===== src/rtl/vertical_strip_assembler.sv =====
// Vertical strip assembler: collects one HEIGHT-pixel column per beat, left to
// right, into a LENGTH-column binary frame. Once the frame is complete it is
// held for the downstream consumer. The frame is presented together with the
// leftmost non-blank column and flags for a blank frame, a short frame and an
// overrun.
module vertical_strip_assembler #(
  parameter int unsigned HEIGHT = 28,
  parameter int unsigned LENGTH = 28,
  parameter int unsigned COL_W  = $clog2(LENGTH)
) (
  input  logic                           clk,
  input  logic                           rst,
  input  logic                           strip_valid,
  output logic                           strip_ready,
  input  logic [HEIGHT-1:0]              strip_data,
  input  logic                           strip_last,
  output logic [LENGTH-1:0][HEIGHT-1:0]  image,
  output logic                           image_valid,
  input  logic                           image_ready,
  output logic [COL_W-1:0]               first_col,
  output logic                           blank,
  output logic                           short_frame,
  output logic                           overrun
);

  localparam logic [COL_W-1:0] LastCol = COL_W'(LENGTH - 1);

  typedef enum logic [1:0] {StFill, StHold, StClear} state_e;

  state_e                          state_q, state_d;
  logic [COL_W-1:0]                col_idx_q, col_idx_d;
  logic [LENGTH-1:0][HEIGHT-1:0]   image_q, image_d;
  logic [COL_W-1:0]                first_col_q, first_col_d;
  logic                            blank_q, blank_d;
  logic                            short_q, short_d;
  logic                            overrun_q, overrun_d;
  // Low through the reset cycle so strip_ready only rises on the first clock
  // after reset is released.
  logic                            started_q;

  logic accept;

  assign strip_ready = (state_q == StFill) && started_q;
  assign image_valid = (state_q == StHold);
  assign accept      = strip_valid && strip_ready;

  assign image       = image_q;
  assign first_col   = first_col_q;
  assign blank       = blank_q;
  assign short_frame = short_q;
  assign overrun     = overrun_q;

  // Next-state logic: column capture, leftmost-column tracking, frame handoff.
  always_comb begin
    state_d     = state_q;
    col_idx_d   = col_idx_q;
    image_d     = image_q;
    first_col_d = first_col_q;
    blank_d     = blank_q;
    short_d     = short_q;
    overrun_d   = overrun_q;
    unique case (state_q)
      StFill: begin
        if (accept) begin
          image_d[col_idx_q] = strip_data;
          // first_col latches once per frame, on the first non-zero column
          if (blank_q && (|strip_data)) begin
            first_col_d = col_idx_q;
            blank_d     = 1'b0;
          end
          if (col_idx_q == LastCol) begin
            state_d = StHold;
            if (!strip_last) overrun_d = 1'b1;
          end else if (strip_last) begin
            short_d = 1'b1;
            state_d = StHold;
          end else begin
            col_idx_d = col_idx_q + 1'b1;
          end
        end
      end
      StHold: begin
        if (image_ready) state_d = StClear;
      end
      StClear: begin
        image_d     = '0;
        col_idx_d   = '0;
        first_col_d = '0;
        blank_d     = 1'b1;
        short_d     = 1'b0;
        state_d     = StFill;
      end
      default: state_d = StFill;
    endcase
  end

  // State register; reset discards any partial frame.
  always_ff @(posedge clk or posedge rst) begin
    if (rst) begin
      state_q     <= StFill;
      col_idx_q   <= '0;
      image_q     <= '0;
      first_col_q <= '0;
      blank_q     <= 1'b1;
      short_q     <= 1'b0;
      overrun_q   <= 1'b0;
      started_q   <= 1'b0;
    end else begin
      state_q     <= state_d;
      col_idx_q   <= col_idx_d;
      image_q     <= image_d;
      first_col_q <= first_col_d;
      blank_q     <= blank_d;
      short_q     <= short_d;
      overrun_q   <= overrun_d;
      started_q   <= 1'b1;
    end
  end

endmodule


===== config.mk =====
export PLATFORM = asap7
export DESIGN_NAME = vertical_strip_assembler
export DESIGN_NICKNAME = d
export VERILOG_FILES = /design/src/rtl/vertical_strip_assembler.sv
export SDC_FILE = /design/constraint.sdc
export NUM_CORES = 1
export LEC_CHECK = 0
export BUFFER_PORTS_ARGS = -buffer_cell BUFx3_ASAP7_75t_R
export CAP_MARGIN = 20
export CORE_UTILIZATION = 40
export CORNER = BC
export DETAILED_ROUTE_END_ITERATION = 10
export GPL_TIMING_DRIVEN = 1
export MAX_ROUTING_LAYER = M5
export PLACE_DENSITY = 0.61
export SYNTH_ARGS = -nofsm -noshare
export SYNTH_HDL_FRONTEND = slang
export SYNTH_SLANG_ARGS = --single-unit

===== constraint.sdc =====
# times in ps, capacitances in fF
create_clock -name clk -period 4780 [get_ports clk]
set_clock_uncertainty 15 [all_clocks]
set_input_delay 239 -clock clk [delete_from_list [all_inputs] [get_ports clk]]
set_output_delay 239 -clock clk [all_outputs]
set_load 2 [all_outputs]

==> flow_summary_export.csv, run 1 <==
group,metric,value,unit
die,die_area,1390,um^2
worst_setup_path,worstPathMaxFanout,93,
worst_setup_path,path_delay_family,"buffers and inverters",
clocking,clock_latency_on_the_worst_skew_pair,77,ps
min_path,hp-class,"reg -> reg",
detailed_routing,drcViolationCount,0,
sta,rsz0062_at_grt,"no",
sta,finalCritPeriodShare,0.109,
sta,slew_viol_final,0,
sta,worst_hold_slack,23.2,ps
worst_setup_path,critical_path_arrival,598,ps
clocking,cts-htree-levels,2,
die,floorplan.die.width,37.3,um
power,cell_area_power_density,1840,nW/um^2
worst_setup_path,worstSetupStartpoint,"rst",
finish,nets,4310,
die,std_cell_rows,130,
clocking,cts_buffers,42,
global_route,maximum_number_of_pins_on_one_net_before_global_route_repair,107,
detailed_routing,wl_m2,5820,um
sta,slew_headroom,0.127,
clocking,tritoncts,"built",
logic_synthesis,post_synth.cell_area_avg,0.179,um^2
flow_run,max_cap_viol_count,0,
global_route,track_usage,0.177,
logic_synthesis,synthDominantCellAreaShare,0.608,
die,core-area,1240,um^2
detailed_routing,detailroute.via_count,36269,
clocking,cts.root.buffer_cell,"BUFx8_ASAP7_75t_R",
detailed_routing,route.detailed.vias_per_inst,7.82,
worst_setup_path,crit_path_start_kind,"primary input",
worst_setup_path,timing.critical_path.cells,"BUFx3 -> INVx3 -> BUFx6f -> BUFx6f -> BUFx3",
global_route,grt_pass1_vias,30334,
logic_synthesis,yosysUniqueCellTypes,32,
clocking,cts_sink_cnt,800,
run_status,status,"finished, final reports clean",
global_route,grt_first_pass_wirelength,22400,um
clocking,cts_resized,0,
worst_setup_path,worstSetupPathType,"in -> async",
worst_setup_path,r2r_start,"state_q[1]$_DFFE_PP0P_",
die,start_util,0.403,
detailed_routing,first_pass_iters,4,
worst_setup_path,timing.critical_path.required,4858,ps
power,ir_worst_vdd,446,uV
worst_setup_path,worstPathBufferInverterCount,5,
logic_synthesis,syn-cell-area,499,um^2
sta,worst-slew-pin-transition,279,ps
sta,hold_viol_final,0,
detailed_routing,wl_m3,7520,um
clocking,count_of_hold_fix_buffers_inserted_at_cts,0,
placement,io_buffer_count,826,
global_route,global_route.overflow_total,0,
power,cellLeakagePower,231,nW
logic_synthesis,ys_warn_count,1,
min_path,holdCritStartpoint,"overrun$_DFFE_PP0P_",
finish,syn2layout_area_growth,22.9,%
die,io_pins,827,
logic_synthesis,synthCells,2779,
clocking,clockBufferDepth,3,
placement,hpwl_detailed,11200,um
worst_setup_path,worstSetupEndpointType,"async pin",
detailed_routing,remaining_antenna_violation_count,0,
finish,antenna-diode-count,0,
logic_synthesis,synthDominantAreaCellType,"DFFASRHQNx1_ASAP7_75t_R",
logic_synthesis,synth-seq-cells,800,
finish,layout-drive-gt1-share,0.238,
sta,report.final.setup_viol,0,
sta,maxClockFrequency,1920,MHz
clocking,cts_post_setup_buffers_inserted,0,
clocking,clkSlewWorstSetupHoldPaths,14,ps
detailed_routing,totalWireLength,16300,um
detailed_routing,routed-wl-m4,2340,um
detailed_routing,detail_route.iter0.violations,894,
worst_setup_path,critical-path-max-stage-delay,74,ps
finish,layout_common_cells,"BUFx3_ASAP7_75t_R, TIEHIx1_ASAP7_75t_R, INVx1_ASAP7_75t_R, DFFASRHQNx1_ASAP7_75t_R, OAI22x1_ASAP7_75t_R",
sta,fin_tns_setup,0,ps
detailed_routing,wl_per_cell,3.51,um
worst_setup_path,critical_path.slowest_cell,"BUFx3_ASAP7_75t_R",
logic_synthesis,synth.yosys.seq_area_share,0.608,
finish,layout.cells.most_common,"BUFx3_ASAP7_75t_R",
die,floorplan.die.height,37.3,um
sta,final.min_clock_period,520,ps
logic_synthesis,synthTopCellsByArea,"DFFASRHQNx1_ASAP7_75t_R, OAI22x1_ASAP7_75t_R, INVx1_ASAP7_75t_R",
placement,placer_s_final_routability_congestion_estimate,0.662,
[sequential cells by signal, summed over array words and instances, names as in the netlist]
register     count
overrun          1
image          784
started_q        1
blank            1
short_frame      1
state_q          2
col_idx_q        5
first_col        5
[layer usage]
layer / vias to the layer above / share of wire / GRT usage
M7: - / 0 / -
M6: 0 / 0 / -
M5: 0 / 0.037 / 0.0296
M4: 556 / 0.14 / 0.0580
M3: 3298 / 0.46 / 0.258
M2: 21210 / 0.36 / 0.326
M1: 11205 / - / -
[worst register-to-register path: stages, from the launching register on]
cell	delay (ps)
DFFASRHQNx1_ASAP7_75t_R	88
BUFx3_ASAP7_75t_R	48
AND4x2_ASAP7_75t_R	55
BUFx3_ASAP7_75t_R	65
NAND2x2_ASAP7_75t_R	105
OAI22x1_ASAP7_75t_R	61
[path summary, 6_finish.rpt]
path | endpoint | slack (ps) | depth (start not counted)
worst max-delay path | image[535]$_DFFE_PP0P_ | 4260 | 5
worst min register to register | overrun$_DFFE_PP0P_ | 23 | 1
min in group asynchronous | image[10]$_DFFE_PP0P_ | 155 | 2
max in group clk | strip_ready | 4265 | 3
worst max register to register | image[714]$_DFFE_PP0P_ | 4325 | 5
worst min-delay path | overrun$_DFFE_PP0P_ | 23 | 1
[through the flow]
step	setup slack [ps]	total power, mW	cell area, um^2	util	cells
5_1_grt	4249	1.16	613	0.495	4636
2_1_floorplan	2470	0.733	534	-	3579
3_3_place_gp	4227	0.934	592	0.478	4553
4_1_cts	4254	1.13	612	0.494	4634
6_report	4260	1.13	613	0.495	4636
3_5_place_dp	4232	0.935	593	0.479	4557
[cell type report]
class,count,area [um^2]
Fill cell,6422,625
Sequential cell,800,303
Multi-Input combinational cell,933,131
Timing Repair Buffer,896,79.5
Inverter,803,35.2
Tie cell,801,35.0
Clock buffer,67,17.6
Tap cell,326,9.51
Clock inverter,10,1.52
[cell usage after synthesis, drive strengths merged]
cell / count
AND2: 7
OAI21: 2
OAI22: 784
OR4: 10
XNOR2: 2
INV: 803
OR3: 10
DFFASRHQN: 800
AO21: 3
OR5: 7
NAND2: 47
NOR2: 4
BUF: 242
OR2: 2
AND3: 10
AND4: 2
OA21: 2
OA211: 5
AOI211: 1
OA22: 1
TIEHI: 1
AOI21: 34
[power breakdown]
group | total, mW | internal [mW] | switching [mW]
Combinational | 0.447 | 0.218 | 0.228
Sequential | 0.486 | 0.390 | 0.0954
Clock | 0.197 | 0.105 | 0.0920
[cells by family (layout without fill, tap and decap cells)]
family / Yosys count / after routing / synth area share
buf+inv: 1045 / 1776 / 0.129
compound gates: 832 / 832 / 0.240
flops: 800 / 800 / 0.608
simple gates: 99 / 99 / 0.0216
xor+xnor: 2 / 2 / 0.000643
other cells: 1 / 801 / 0.0000877
Note: power is estimated with default switching activity, not from simulation.
==> inputs of run 2 (changes only) <==
==> constraint.sdc (replaced) <==
# times in ps, capacitances in fF
create_clock -name clk -period 490 [get_ports clk]
set_clock_uncertainty 15 [all_clocks]
set_input_delay 24.5 -clock clk [delete_from_list [all_inputs] [get_ports clk]]
set_output_delay 24.5 -clock clk [all_outputs]
set_load 2 [all_outputs]
==> flow_summary_export.csv, run 2 (synthesis gave the netlist of run 1 again) <==
group,metric,value,unit
sta,final.min_clock_period,340,ps
die,die_area,1390,um^2
global_route,globalRoutem2Util,0.332,
global_route,gr-usage-m4,0.0591,
global_route,grt_most_used_layer,"M2",
detailed_routing,wl_per_cell,3.47,um
worst_setup_path,critical_path_arrival,384,ps
placement,hpwl_detailed,11400,um
power,cell_area_power_density,17700,nW/um^2
clocking,cts_sink_cnt,800,
run_status,status,"complete, but fails checks",
min_path,holdCritStartpoint,"strip_data[5]",
worst_setup_path,worst_r2r_path_depth,6,
power,cellLeakagePower,233,nW
detailed_routing,totalWireLength,16300,um
die,floorplan.die.width,37.3,um
global_route,global_route.overflow_total,0,
power,ir_worst_vdd,4420,uV
clocking,cts.root.buffer_cell,"BUFx8_ASAP7_75t_R",
clocking,clkSlewWorstSetupHoldPaths,15,ps
clocking,clockBufferDepth,3,
sta,hold_viol_final,0,
min_path,holdPathStages,4,
detailed_routing,first_pass_iters,4,
detailed_routing,route.detailed.vias_per_inst,7.73,
sta,slew_viol_final,13,
die,core-area,1240,um^2
sta,slew_headroom,-0.0520,
clocking,cts_buffers,43,
clocking,cts_post_setup_buffers_inserted,0,
finish,largest_reg_flops,784,
sta,rsz0062_at_grt,"no",
sta,fin_tns_setup,0,ps
flow_run,max_cap_viol_count,0,
finish,layout.cells.most_common,"BUFx3_ASAP7_75t_R",
finish,final_util,0.498,
global_route,track_usage,0.177,
global_route,grt_pass1_vias,30604,
global_route,grt_first_pass_wirelength,22500,um
clocking,cts-htree-levels,2,
min_path,hp-class,"in -> reg",
worst_setup_path,rrSetupSlack,150,ps
sta,report.final.setup_viol,0,
worst_setup_path,worstSetupPathType,"reg -> reg",
min_path,hold-path-endpoint,"image[761]$_DFFE_PP0P_",
global_route,maximum_number_of_pins_on_one_net_before_global_route_repair,122,
finish,antenna-diode-count,0,
clocking,tritoncts,"built",
die,io_pins,827,
detailed_routing,drcViolationCount,0,
global_route,m3_usage,0.257,
worst_setup_path,timing.critical_path.required,534,ps
die,start_util,0.403,
detailed_routing,remaining_antenna_violation_count,0,
placement,post_placement_cell_count,4568,
worst_setup_path,worstPathMaxFanout,28,
finish,layout_common_cells,"BUFx3_ASAP7_75t_R, TIEHIx1_ASAP7_75t_R, INVx1_ASAP7_75t_R, DFFASRHQNx1_ASAP7_75t_R, OAI22x1_ASAP7_75t_R",
finish,nets,4376,
placement,placer_s_final_routability_congestion_estimate,0.652,
run_status,violations,"slew limit",
die,floorplan.die.height,37.3,um
worst_setup_path,worstSetupEndpointType,"register",
finish,final_cell_count_no_fill,4702,
detailed_routing,detail_route.iter0.violations,982,
placement,io_buffer_count,826,
power,power,10.9,mW
finish,layout-drive-gt1-share,0.249,
sta,finalCritPeriodShare,0.694,
sta,maxClockFrequency,2940,MHz
worst_setup_path,r2r_start,"state_q[1]$_DFFE_PP0P_",
detailed_routing,detailroute.via_count,36364,
clocking,count_of_hold_fix_buffers_inserted_at_cts,55,
clocking,clock_latency_on_the_worst_skew_pair,77,ps
worst_setup_path,reg2reg_to,"image[350]$_DFFE_PP0P_",
sta,worst-slew-pin-transition,337,ps
finish,syn2layout_area_growth,23.6,%
worst_setup_path,crit_path_start_kind,"register",
die,std_cell_rows,130,
[run 2: worst max path at each step]
stage / startpoint / end / slack (ps) / cells after the start
finish: state_q[1]$_DFFE_PP0P_ / image[350]$_DFFE_PP0P_ / 150 / 6
CTS: state_q[0]$_DFFE_PP0P_ / image[54]$_DFFE_PP0P_ / 157 / 4
global route: col_idx_q[0]$_DFFE_PP0P_ / image[47]$_DFFE_PP0P_ / 136 / 7
floorplan: rst / blank$_DFFE_PP1P_ / 25 / 1
global placement: col_idx_q[1]$_DFFE_PP0P_ / image[72]$_DFFE_PP0P_ / 162 / 7
detailed placement: state_q[0]$_DFFE_PP0P_ / image[446]$_DFFE_PP0P_ / 160 / 4
[run 2: metal layers]
| metal | share of wire | routed length, um | vias up |
|---|---|---|---|
| M5 | 0.032 | 519 | 0 |
| M7 | 0 | 0 | - |
| M3 | 0.46 | 7510 | 3341 |
| M1 | - | - | 11337 |
| M2 | 0.36 | 5930 | 21160 |
| M4 | 0.15 | 2380 | 526 |
| M6 | 0 | 0 | 0 |
[run 2: cell type report]
class                           count  area (um^2)
Tap cell                          326         9.51
Tie cell                          801         35.0
Multi-Input combinational cell    933          131
Clock buffer                       59         15.3
Timing Repair Buffer              961         84.1
Clock inverter                     19         2.46
Inverter                          803         35.5
Fill cell                        6358          621
Sequential cell                   800          303
[run 2: critical path, stage by stage, from the launching register on]
cell,delay (ps)
DFFASRHQNx1_ASAP7_75t_R,56
INVx4_ASAP7_75t_R,14
AND2x4_ASAP7_75t_R,24
NOR2x2_ASAP7_75t_R,58
AOI21x1_ASAP7_75t_R,62
BUFx3_ASAP7_75t_R,40
OAI22x1_ASAP7_75t_R,20
[run 2: report_power, final]
part | switching (mW) | total [mW] | leakage (nW) | internal, mW
Clock | 0.911 | 1.81 | 16.4 | 0.896
Sequential | 0.933 | 4.74 | 90.7 | 3.81
Combinational | 2.23 | 4.37 | 126 | 2.14
[run 2: metrics by stage]
step	worst slack [ps]	area [um^2]	hold slack, ps
after floorplan	24.9	534	9.38
after global routing	136	616	0.693
after global placement	162	594	22.4
final	150	616	6.69
after CTS	157	616	0.0256
after detailed placement	160	594	22.5
